--- src/rtl/ili934x_rect_filler.sv ---
// Rectangle/pattern pixel source for the ili934x_driver window + pixel-stream interface.
// Clamps a fill request to the panel, programs the window, then streams w*h RGB565 pixels in raster order.
module ili934x_rect_filler #(
  parameter int X_RES     = 240,
  parameter int Y_RES     = 320,
  parameter int CELL_LOG2 = 3
) (
  input  logic        clk,
  input  logic        rst_n,
  input  logic        init_done,
  input  logic        req_valid,
  output logic        req_ready,
  input  logic [15:0] req_x0,
  input  logic [15:0] req_y0,
  input  logic [15:0] req_x1,
  input  logic [15:0] req_y1,
  input  logic [1:0]  req_mode,
  input  logic [15:0] req_color_a,
  input  logic [15:0] req_color_b,
  input  logic        abort,
  output logic        win_set_stb,
  output logic [15:0] win_x0,
  output logic [15:0] win_y0,
  output logic [15:0] win_x1,
  output logic [15:0] win_y1,
  input  logic        drv_busy,
  output logic        stream_start,
  output logic [15:0] pix_data,
  output logic        pix_valid,
  input  logic        pix_ready,
  output logic        fill_done,
  output logic        req_err,
  output logic        busy
);

  typedef enum logic [2:0] {
    S_IDLE,
    S_WIN,
    S_WAITW,
    S_START,
    S_STREAM,
    S_DONE
  } state_t;

  localparam logic [15:0] X_MAX = 16'(X_RES - 1);
  localparam logic [15:0] Y_MAX = 16'(Y_RES - 1);

  state_t      state;
  logic [1:0]  fill_mode;
  logic [15:0] color_a;
  logic [15:0] color_b;
  logic [16:0] remaining;
  logic [15:0] cx;
  logic [15:0] cy;
  logic        wait_first;

  logic [15:0] clx0, cly0, clx1, cly1;
  logic        rect_empty;
  logic [16:0] span_w, span_h;
  logic        last_col;
  logic [15:0] nx, ny;

  assign clx0 = (req_x0 > X_MAX) ? X_MAX : req_x0;
  assign clx1 = (req_x1 > X_MAX) ? X_MAX : req_x1;
  assign cly0 = (req_y0 > Y_MAX) ? Y_MAX : req_y0;
  assign cly1 = (req_y1 > Y_MAX) ? Y_MAX : req_y1;
  assign rect_empty = (clx0 > clx1) || (cly0 > cly1);

  assign span_w = 17'(win_x1 - win_x0) + 17'd1;
  assign span_h = 17'(win_y1 - win_y0) + 17'd1;

  // Raster walk: cx runs fastest and wraps at the right edge of the window.
  assign last_col = (cx == (win_x1 - win_x0));
  assign nx       = last_col ? 16'd0 : cx + 16'd1;
  assign ny       = last_col ? cy + 16'd1 : cy;

  assign req_ready = (state == S_IDLE) && init_done;
  assign busy      = (state != S_IDLE);

  function automatic logic [15:0] pattern(input logic xb, input logic yb);
    logic use_b;
    case (fill_mode)
      2'd1:    use_b = xb ^ yb;
      2'd2:    use_b = yb;
      default: use_b = 1'b0;
    endcase
    return use_b ? color_b : color_a;
  endfunction

  always_ff @(posedge clk or negedge rst_n) begin
    if (!rst_n) begin
      state        <= S_IDLE;
      fill_mode    <= 2'd0;
      color_a      <= 16'd0;
      color_b      <= 16'd0;
      win_x0       <= 16'd0;
      win_y0       <= 16'd0;
      win_x1       <= 16'd0;
      win_y1       <= 16'd0;
      remaining    <= 17'd0;
      cx           <= 16'd0;
      cy           <= 16'd0;
      wait_first   <= 1'b0;
      win_set_stb  <= 1'b0;
      stream_start <= 1'b0;
      fill_done    <= 1'b0;
      req_err      <= 1'b0;
      pix_valid    <= 1'b0;
      pix_data     <= 16'd0;
    end else begin
      win_set_stb  <= 1'b0;
      stream_start <= 1'b0;
      fill_done    <= 1'b0;
      req_err      <= 1'b0;
      // Abort outranks everything, including a final transfer in the same cycle.
      if (abort && state != S_IDLE) begin
        state     <= S_IDLE;
        pix_valid <= 1'b0;
      end else begin
        case (state)
          S_IDLE: begin
            if (req_valid && req_ready) begin
              fill_mode <= req_mode;
              color_a   <= req_color_a;
              color_b   <= req_color_b;
              if (rect_empty) begin
                req_err <= 1'b1;
              end else begin
                win_x0      <= clx0;
                win_y0      <= cly0;
                win_x1      <= clx1;
                win_y1      <= cly1;
                win_set_stb <= 1'b1;
                state       <= S_WIN;
              end
            end
          end
          S_WIN: begin
            remaining  <= span_w * span_h;
            wait_first <= 1'b1;
            state      <= S_WAITW;
          end
          S_WAITW: begin
            // The driver may not have raised busy yet in the cycle after the strobe.
            if (wait_first) begin
              wait_first <= 1'b0;
            end else if (!drv_busy) begin
              stream_start <= 1'b1;
              state        <= S_START;
            end
          end
          S_START: begin
            cx        <= 16'd0;
            cy        <= 16'd0;
            pix_valid <= 1'b1;
            pix_data  <= pattern(1'b0, 1'b0);
            state     <= S_STREAM;
          end
          S_STREAM: begin
            if (pix_valid && pix_ready) begin
              if (remaining == 17'd1) begin
                pix_valid <= 1'b0;
                fill_done <= 1'b1;
                state     <= S_DONE;
              end else begin
                remaining <= remaining - 17'd1;
                cx        <= nx;
                cy        <= ny;
                pix_data  <= pattern(nx[CELL_LOG2], ny[CELL_LOG2]);
              end
            end
          end
          S_DONE: begin
            state <= S_IDLE;
          end
          default: begin
            state <= S_IDLE;
          end
        endcase
      end
    end
  end

endmodule

--- config.mk ---
export PLATFORM = ihp-sg13g2
export DESIGN_NAME = ili934x_rect_filler
export DESIGN_NICKNAME = d
export VERILOG_FILES = /design/src/rtl/ili934x_rect_filler.sv
export SDC_FILE = /design/constraint.sdc
export NUM_CORES = 1
export LEC_CHECK = 0
export BUFFER_PORTS_ARGS = -buffer_cell sg13g2_buf_2
export CAP_MARGIN = 20
export CORE_MARGIN = 22
export CORE_UTILIZATION = 25
export DETAILED_ROUTE_END_ITERATION = 10
export PLACE_DENSITY = 0.45
export SLEW_MARGIN = 25
export SYNTH_ARGS = -nofsm -noshare
export SYNTH_HDL_FRONTEND = slang
export SYNTH_SLANG_ARGS = --single-unit
--- constraint.sdc ---
create_clock -name clk -period 10.7 [get_ports clk]
set_input_delay 2.14 -clock clk [delete_from_list [all_inputs] [get_ports clk]]
set_output_delay 2.14 -clock clk [all_outputs]
set_load 0.01 [all_outputs]
After elaboration in Yosys (flattened, before gate mapping) --
Cells that the tools add are included.
Cells by class: equal/unequal tests 17, add/sub/neg operators 8, reductions and logical operators 19, $mul 1, magnitude comparators 6, bitwise operators 3, muxes and demuxes 56
Operators by type and width (count):
- $mux W16 | 14
- $pmux W16 S2 | 3
- $add A17 B1 Y17 const B | 2
- $mux W17 | 2
- $pmux W17 S2 | 1
- $sub A16 B16 Y17 | 2
- $add A16 B1 Y16 const B | 2
- $gt A16 B16 Y1 | 2
- $gt A16 B8 Y1 const B | 2
- $gt A16 B9 Y1 const B | 2
- $mux W1 | 25
- $mux W3 | 7
- $eq A17 B1 Y1 const B | 1
- $mul A17 B17 Y17 | 1
- $sub A17 B1 Y17 const B | 1
- $eq A16 B16 Y1 | 1
- $sub A16 B16 Y16 | 1
- $pmux W3 S5 | 1
- $ne A3 B3 Y1 const B | 4
- $reduce_and A4 Y1 | 3
- $eq A3 B2 Y1 const B | 2
- $ne A2 B2 Y1 const B | 3
- $pmux W1 S2 | 3
- $reduce_and A3 Y1 | 2
- 16 further kinds | 23
Word-level totals: register bits 172, logic and storage cells 129, output and inout port bits 87

Longest topological paths before layout --
Gate-level depths: netlist (run 1).
depth after elaboration 13, gate-level depth with buffers 31, gate-level depth less buffers 22

Worst setup path after synthesis (run 1) --
OpenSTA, ideal clock, no wires.
path type input-to-reg, start input port req_x0[15], end register win_y1[8], required time 10.581 ns, stages on the path 21, buffers on the path 3, data arrival time 4.325 ns, slack 6.256 ns, cell sequence nor4_1 -> nand3_1 -> buf_1 -> or2_1 -> a21oi_1 -> nand2_1 -> and2_1 -> o21ai_1 -> a22oi_1 -> o21ai_1 -> o21ai_1 -> o21ai_1 -> o21ai_1 -> nand2b_1 -> and2_1 -> nand2_1 -> a221oi_1 -> nand3_1 -> buf_1 -> buf_1 -> mux2_1
Between the ends: longest elaborated chain between the ends 6
Ends and longest elaborated chain:
- start, declared | RTL line 13 | input logic [15:0] req_x0,
- $gt A16 B8 Y1 | RTL line 63 | assign clx0 = (req_x0 > X_MAX) ? X_MAX : req_x0;
- $mux W16 * | RTL line 63
- $gt A16 B16 Y1 * | RTL line 67 | assign rect_empty = (clx0 > clx1) || (cly0 > cly1);
- $logic_or A1 B1 Y1 * | RTL line 67
- $not A1 Y1 (no line) *
- $reduce_and A4 Y1 (no line) *
- end signal, assigned | RTL line 132 | win_y1 <= cly1;
- end, declared | RTL line 25 | output logic [15:0] win_y1,
Every way passes the cells marked *; elsewhere a longest branch is shown, timed or not. A chain may end at the register's enable or synchronous reset.

Worst setup path after layout (run 1) --
start input port req_x0[15], end register win_y1[5]
Same word-level chain as after synthesis.

==> flow_summary.ini, run 1 <==
[timing]
fanout_violations = 1
setup_viol = 0
worst_slew_pin_slew_ps = 665
finalHoldViolCount = 0
period_share_pct = 49.5
fmax_mhz = 189
setup-tns-final_ps = 0
rsz0062_at_grt = no
finalCriticalPeriod_ps = 5300
slew_headroom_pct = 73.5
finClkSkew_ps = 26.4
finalMaxSlewViolations = 0

[routing]
viasPerCell = 6.60
drt-initial-drc-count = 759
drcViolationCount = 0
vias = 14800
routed_wl_um = 68500
drtAntennaViolNets = 0
dr.pass1.iters = 5
routedWlPerCell_um = 30.5

[floorplanning]
die_area_um2 = 140000
core.rowCount = 87
start_util_pct = 25.1
io_pins = 192
die_y_um = 374
nWellTaps = 0
die_w_um = 374
core-area_um2 = 108000

[clocking]
clk_root_buffer_cell = buf_16
hold_buffers = 0
cts_tree = done
cts.repair.resized = 0
clk_pin_slew_ps = 20
cts_buffers = 49
clock-sinks = 130
clk_latency_ps = 310
postCtsSetupBuffers = 0
cts_buffer_depth = 3
htreeDepth = 5

[yosys]
synth_top_area_share_pct = 23.5
yosys_warnings = 1
synth_top_cell_by_area = dfrbpq_1
synth_most_common_cell = o21ai_1
synth_ff_type = dfrbpq_1
yosysSeqAreaShare_pct = 23.5
syn_area_per_cell_um2 = 12.5
synth_cell_types = 37
syn_inst = 2176
yosys_register_bits = 130
synth_area_um2 = 27200
synthTopCellsByCount = 245 x o21ai_1, 216 x nand2_1, 193 x buf_1, 178 x xnor2_1, 164 x nor2_1
synthTopCellsByArea = dfrbpq_1 23%, xnor2_1 9.5%, o21ai_1 8.2%

[run_status]
status = finished, violations left
violations = max-fanout violations

[global_routing]
antenna_found_initial = 0
grt_util_metal4_pct = 0.0519
grt_pass1_wl_um = 105000
grt_max_degree = 17
groute.usage.overall_pct = 6.39
grtUsagemetal3_pct = 10.5
grt_busiest_layer = Metal2
grt_util_metal2_pct = 15.5
grt_pass1_vias = 15100
gr-total-overflow = 0

[setup_path]
startpoint_type = primary input
critPathCaptureType = register
worstPathRequired_ps = 10870
arrival_ps = 5470
crit_type = in2reg
critPathMaxFanout = 8

[cells_and_area]
n_antenna_cell = 0
fillers = 7541
area_growth_pct = 8.03
fin_util_pct = 27.1
final_nets = 2350
final_layout_size_suffix_gt1_share_pct = 10.6
finalInstanceArea_um2 = 29300

[place]
dpl-instance-area_um2 = 27100
place_congestion = 0.533
dpl.hpwl_um = 57200
port-buffer-count = 161

[min_path]
hold_path_class = reg2reg

[run]
cap_violations = 0
[routing by layer]
metal	vias up	wire, um
Metal1	7565	-
Metal2	6958	35600
Metal3	301	31100
Metal4	0	1750
Metal5	-	0
[registers in the layout, summed over array words and instances, names as in the netlist]
register and flops:
remaining 17, color_a 16, color_b 16, cx 16, pix_data 16, win_y0 9, win_y1 9, win_x0 8
win_x1 8, cy 4, state 3, fill_mode 2, fill_done 1, pix_valid 1, req_err 1, stream_start 1
wait_first 1, win_set_stb 1
[path summary, 6_finish.rpt]
path / startpoint / slack (ps) / cells after the start / endpoint
hold / removal: remaining[8]$_DFFE_PN0P_ / 300 / 2 / remaining[8]$_DFFE_PN0P_
setup / recovery: req_x0[15] / 5400 / 24 / win_y1[5]$_DFFE_PN0P_
min in group asynchronous: rst_n / 2050 / 1 / color_a[12]$_DFFE_PN0P_
hold reg to reg: remaining[8]$_DFFE_PN0P_ / 300 / 2 / remaining[8]$_DFFE_PN0P_
max in group asynchronous: rst_n / 7170 / 7 / remaining[16]$_DFFE_PN0P_
setup reg to reg: win_x1[0]$_DFFE_PN0P_ / 5740 / 24 / remaining[16]$_DFFE_PN0P_
[final cells by class]
type / count / area [um^2] / share of cell area, %
Multi-Input combinational cell: 1702 / 17900 / 61.1
Sequential cell: 130 / 6370 / 21.7
Timing Repair Buffer: 275 / 2290 / 7.80
Clock buffer: 49 / 2220 / 7.58
Inverter: 57 / 310 / 1.06
Tie cell: 30 / 218 / 0.742
Clock inverter: 2 / 10.9 / 0.0371
[worst max-delay path: stages]
cell and delay (ps):
buf_2 60, nor4_1 230, nand3_1 330, or2_1 190, a21oi_1 130, nand2_1 110
and2_1 90, o21ai_1 80, a22oi_1 120, o21ai_1 100, o21ai_1 110, o21ai_1 120
o21ai_1 60, nand2b_1 40, and2_1 90, nand2_1 50, a221oi_1 210, nand3_1 230
buf_1 180, buf_1 150, buf_1 150, buf_1 160, buf_1 180, mux2_1 160
[stage by stage]
step                worst slack, ps  cells  hold slack (ps)
floorplan                      6260   2205              270
global placement               5260   2194              286
detailed placement             5100   2194              298
CTS                            5470   2245              303
global route                   5060   2245              312
finish                         5400   2245              298
[cell families (layout without fill, tap and decap cells)]
| family | count (synthesis) | count (layout) | synth area share [%] |
|---|---|---|---|
| AOI/OAI and AO/OA | 540 | 540 | 19.9 |
| xor gates and xnor gates | 242 | 242 | 12.9 |
| and+or+nand+nor | 822 | 822 | 26.6 |
| DFF | 130 | 130 | 23.5 |
| muxes | 98 | 98 | 6.55 |
| buffers and inverters | 343 | 383 | 10.5 |
| other | 1 | 30 | 0.0267 |
[cell usage in the layout (no fill, tap or decap)]
master,Yosys,final
a21o_1,53,53
a21oi_1,150,150
a21oi_2,6,6
a221oi_1,35,35
a22oi_1,51,51
and2_1,38,38
and3_1,15,15
and4_1,11,11
buf_1,193,114
buf_16,0,49
buf_2,55,161
dfrbpq_1,130,130
inv_1,57,59
mux2_1,98,98
nand2_1,216,216
nand2_2,2,2
nand2b_1,50,50
nand2b_2,3,3
nand3_1,71,71
nand3b_1,11,11
nand4_1,29,29
nor2_1,164,164
nor2_2,3,3
nor2b_1,47,47
nor2b_2,3,3
nor3_1,71,71
nor3_2,7,7
nor4_1,28,28
nor4_2,3,3
o21ai_1,245,245
or2_1,33,33
or3_1,14,14
or4_1,3,3
tielo,1,30
xnor2_1,178,178
xor2_1,64,64
Power of run 1 is left out: the tool's default activity adds up to more than one toggle a clock period on the data nets, which glitch-free logic cannot reach.
==> run 2: changes to the inputs <==
Settings changed: ABC_AREA set to 1, PLACE_DENSITY 0.45 to 0.46.
Clock period 10.7 ns to 5.2 ns, I/O delays scaled along.
==> flow_summary.ini, run 2 <==
[yosys]
synth_cell_types = 37
synth_most_common_cell = nand2_1
synthSimpleGateAreaFrac_pct = 33.6
yosys_warnings = 1
synth_top_cell_by_area = dfrbpq_1
synth_comb_area_leader = simple AND/OR/NAND/NOR gates
synth_compound_area_share_pct = 11.4
synthTopCellsByCount = 334 x nand2_1, 243 x inv_1, 232 x nor2_1, 162 x nand3_1, 160 x xnor2_1
synth-xor-area-share_pct = 13.7
syn_area_per_cell_um2 = 11.7
synth_mux_area_share_pct = 2.21
yosys_register_bits = 130
synth_top_area_share_pct = 27.6
yosysSeqAreaShare_pct = 27.6
synth_area_um2 = 23000
synthTopCellsByArea = dfrbpq_1 28%, nand2_1 11%, xnor2_1 10%
synth_ff_type = dfrbpq_1
syn_inst = 1963

[place]
post-place-ws_ps = 1010
dpl.hpwl_um = 45000
port-buffer-count = 161
place_congestion = 0.539

[floorplanning]
nWellTaps = 0
core.rowCount = 80
die_area_um2 = 121000
io_pins = 192
die_y_um = 348
core-area_um2 = 91700
die_w_um = 348
start_util_pct = 25.1

[routing]
vias = 12200
routed_wl_um = 53100
drtAntennaViolNets = 0
drcViolationCount = 0
viasPerCell = 5.65
routedWlPerCell_um = 24.6
dr.pass1.iters = 4
drt-initial-drc-count = 413

[timing]
fmax_mhz = 238
setup-tns-final_ps = 0
worst_slew_pin_slew_ps = 554
fanout_violations = 1
finalMaxSlewViolations = 0
layout_setup_ws_ps = 1010
finClkSkew_ps = 17.4
period_share_pct = 80.7
finalCriticalPeriod_ps = 4190
setup_viol = 0
slew_headroom_pct = 77.9
rsz0062_at_grt = no
finalHoldViolCount = 0

[clocking]
hold_buffers = 0
clk_pin_slew_ps = 20
cts.repair.resized = 0
cts_tree = done
postCtsSetupBuffers = 0
clk_latency_ps = 300
cts_buffers = 49
cts_buffer_depth = 3
clock-sinks = 130
clk_root_buffer_cell = buf_16
htreeDepth = 5

[cells_and_area]
final_nets = 2264
largest_reg_flops = 17
final_cell_mix = 334 x nand2_1, 245 x inv_1, 232 x nor2_1, 162 x nand3_1, 162 x buf_2
largest-register = remaining
multiInputGateArea_um2 = 14000
final_common_cell = nand2_1
final_layout_size_suffix_gt1_share_pct = 13.6
area_growth_pct = 13.8
seqCellArea_um2 = 6370
fillers = 6401
n_antenna_cell = 0

[global_routing]
grt_max_degree = 17
gr-total-overflow = 0
grt_pass1_wl_um = 83200
grt_pass1_vias = 12700
groute.usage.overall_pct = 5.78
antenna_found_initial = 0

[setup_path]
startpoint_type = register
crit_type = reg2reg
worstPathRequired_ps = 5380
worst_path_largest_cell_delay_ps = 350
arrival_ps = 4370
crit_slowest_cell = nand3_1
critPathMaxFanout = 8
critPathCaptureType = register

[run_status]
violations = max-fanout violations
status = finished, violations left

[min_path]
hold_path_class = reg2reg

[run]
cap_violations = 0
-- run 2: stage by stage --
step	instance area (um^2)	hold slack, ps	utilization (%)	cells
final	26200	283	28.6	2159
after global routing	26200	311	28.6	2159
after CTS	26200	290	28.6	2159
after detailed placement	24000	283	26.1	2108
after global placement	24000	279	26.1	2108
after floorplan	23200	268	-	1992
-- run 2: layout make-up --
class                           instances  area share, %
Tie cell                               30          0.831
Clock buffer                           49           8.48
Multi-Input combinational cell       1468           53.5
Sequential cell                       130           24.3
Timing Repair Buffer                  227           7.41
Inverter                              253           5.39
Clock inverter                          2         0.0415
-- run 2: cells by family (layout without fill, tap and decap cells) --
| logic type | after synthesis | count (layout) |
|---|---|---|
| XOR/XNOR | 218 | 218 |
| other | 1 | 30 |
| flip-flops | 130 | 130 |
| multiplexers | 28 | 28 |
| AO/OA/AOI/OAI | 280 | 280 |
| buffers and inverters | 364 | 531 |
| AND/OR/NAND/NOR | 942 | 942 |
-- run 2: path summary, 6_finish.rpt --
check	start	endpoint	slack, ps	cells after the start
setup / recovery	win_x0[2]$_DFFE_PN0P_	remaining[15]$_DFFE_PN0P_	1010	33
hold / removal	pix_data[3]$_DFFE_PN0P_	pix_data[3]$_DFFE_PN0P_	280	2
setup reg to reg	win_x0[2]$_DFFE_PN0P_	remaining[15]$_DFFE_PN0P_	1010	33
hold reg to reg	pix_data[3]$_DFFE_PN0P_	pix_data[3]$_DFFE_PN0P_	280	2
max in group asynchronous	rst_n	pix_data[8]$_DFFE_PN0P_	3150	5
min in group asynchronous	rst_n	color_b[0]$_DFFE_PN0P_	980	1
-- run 2: layer usage --
layer | global-route usage (%) | routed length, um | vias to the layer above
Metal3 | 9.28 | 23200 | 114
Metal1 | - | - | 6633
Metal2 | 14.3 | 29200 | 5443
Metal4 | 0 | 666 | 0
Metal5 | 0 | 0 | -
-- run 2: worst max-delay path: cells and delay by family (launching register included) --
family	cells	cell delay [ps]
AOI/OAI and AO/OA	2	190
xor gates and xnor gates	7	1290
buffers and inverters	2	200
DFF	1	210
and+or+nand+nor	22	2200
Power of run 2 is left out for the same reason.
==> run 3: changes to the inputs <==
Settings changed: ABC_AREA 1 to 0, PLACE_DENSITY 0.46 to 0.45.
Clock period 5.2 ns to 4.25 ns, I/O delays scaled along.
==> flow_summary.ini, run 3 (synthesis results as in run 1) <==
[place]
dpl.hpwl_um = 59000
dpl-instance-area_um2 = 28500
place_congestion = 0.537
post-place-ws_ps = 17.1
dp.cells = 2366
port-buffer-count = 161

[timing]
worst_slew_pin_slew_ps = 486
period_share_pct = 94.1
fmax_mhz = 250
finClkSkew_ps = 16.1
finalHoldViolCount = 0
setup-tns-final_ps = 0
setup_viol = 0
slew_headroom_pct = 80.6
fanout_violations = 1
layout_setup_ws_ps = 251
finalMaxSlewViolations = 0
finalCriticalPeriod_ps = 4000

[floorplanning]
core-area_um2 = 108000
die_area_um2 = 140000
io_pins = 192
die_w_um = 374
nWellTaps = 0
core.rowCount = 87
start_util_pct = 25.1
die_y_um = 374

[clocking]
htreeDepth = 5
clk_latency_ps = 300
cts_buffer_depth = 3
hold_buffers = 0
clock-sinks = 130
cts_buffers = 49
clk_root_buffer_cell = buf_16
clk_pin_slew_ps = 30
cts_tree = done

[cells_and_area]
area_growth_pct = 16.6
final_cell_mix = 301 x buf_1, 245 x o21ai_1, 221 x buf_2, 215 x nand2_1, 178 x xnor2_1
largest_reg_flops = 17
final_common_cell = buf_1
final_nets = 2613
finalInstanceArea_um2 = 31700
final_layout_size_suffix_gt1_share_pct = 13.9
n_antenna_cell = 0
stdcell_count = 2508
largest-register = remaining

[run_status]
violations = max-fanout violations
status = finished, violations left

[setup_path]
critPathCaptureType = register
reg2reg_depth = 30
reg2reg_slack_ps = 250
crit_slowest_cell = dfrbpq_2
crit_type = reg2reg
startpoint_type = register
r2r-end = remaining[16]$_DFFE_PN0P_
crit_end = remaining[16]$_DFFE_PN0P_
worstPathRequired_ps = 4420
crit_start = win_x1[2]$_DFFE_PN0P_
r2r-start = win_x1[2]$_DFFE_PN0P_
arrival_ps = 4170
worst_path_largest_cell_delay_ps = 230
critPathMaxFanout = 8

[routing]
routedWlPerCell_um = 28.2
viasPerCell = 6.22
dr.pass1.iters = 4
drt-initial-drc-count = 768
drcViolationCount = 0
drtAntennaViolNets = 0
routed_wl_um = 70800
vias = 15600

[global_routing]
grt_pass1_wl_um = 107000
grt_max_degree = 17
gr-total-overflow = 0
antenna_found_initial = 0
groute.usage.overall_pct = 6.52
grt_pass1_vias = 15700

[min_path]
hold_path_class = reg2reg

[run]
cap_violations = 0
[run 3: worst min path at each step]
stage / from / endpoint / depth (start not counted) / slack (ps)
detailed placement: remaining[10]$_DFFE_PN0P_ / remaining[10]$_DFFE_PN0P_ / 2 / 290
finish: remaining[10]$_DFFE_PN0P_ / remaining[10]$_DFFE_PN0P_ / 2 / 290
floorplan: remaining[8]$_DFFE_PN0P_ / remaining[8]$_DFFE_PN0P_ / 2 / 270
CTS: remaining[10]$_DFFE_PN0P_ / remaining[10]$_DFFE_PN0P_ / 2 / 290
global placement: remaining[10]$_DFFE_PN0P_ / remaining[10]$_DFFE_PN0P_ / 2 / 290
global route: remaining[10]$_DFFE_PN0P_ / remaining[10]$_DFFE_PN0P_ / 2 / 310
[run 3: repair_timing]
item,in CTS,in global routing
cloned,0,0
setup buffers,1,90
setup endpoints to repair,1,5
gates resized for setup,0,50
pin swaps,1,68
[run 3: worst max-delay path, delay by kind of cell, from the launching register on]
kind / cells / cell delay (ps)
simple gates: 10 / 1220
compound gates: 7 / 950
flops: 1 / 230
xor+xnor: 3 / 400
mux: 1 / 160
buf+inv: 9 / 940
[run 3: final cells by class]
cell class,count,area [um^2]
Inverter,57,310
Timing Repair Buffer,538,4480
Sequential cell,130,6380
Tie cell,30,218
Clock inverter,2,10.9
Fill cell,7482,76600
Clock buffer,49,2220
Multi-Input combinational cell,1702,18000
[run 3: per-stage QoR]
stage                     util (%)  hold WS [ps]
after global routing          29.2           306
after floorplan                  -           270
after detailed placement      26.4           287
final                         29.2           292
after CTS                     28.4           293
after global placement        26.4           286
[run 3: per-layer routing]
metal | GRT usage [%] | routed length [um]
Metal2 | 15.9 | 37000
Metal3 | 10.6 | 31200
Metal4 | 0.146 | 2630
Metal5 | 0 | 5
Power of run 3 is left out for the same reason.
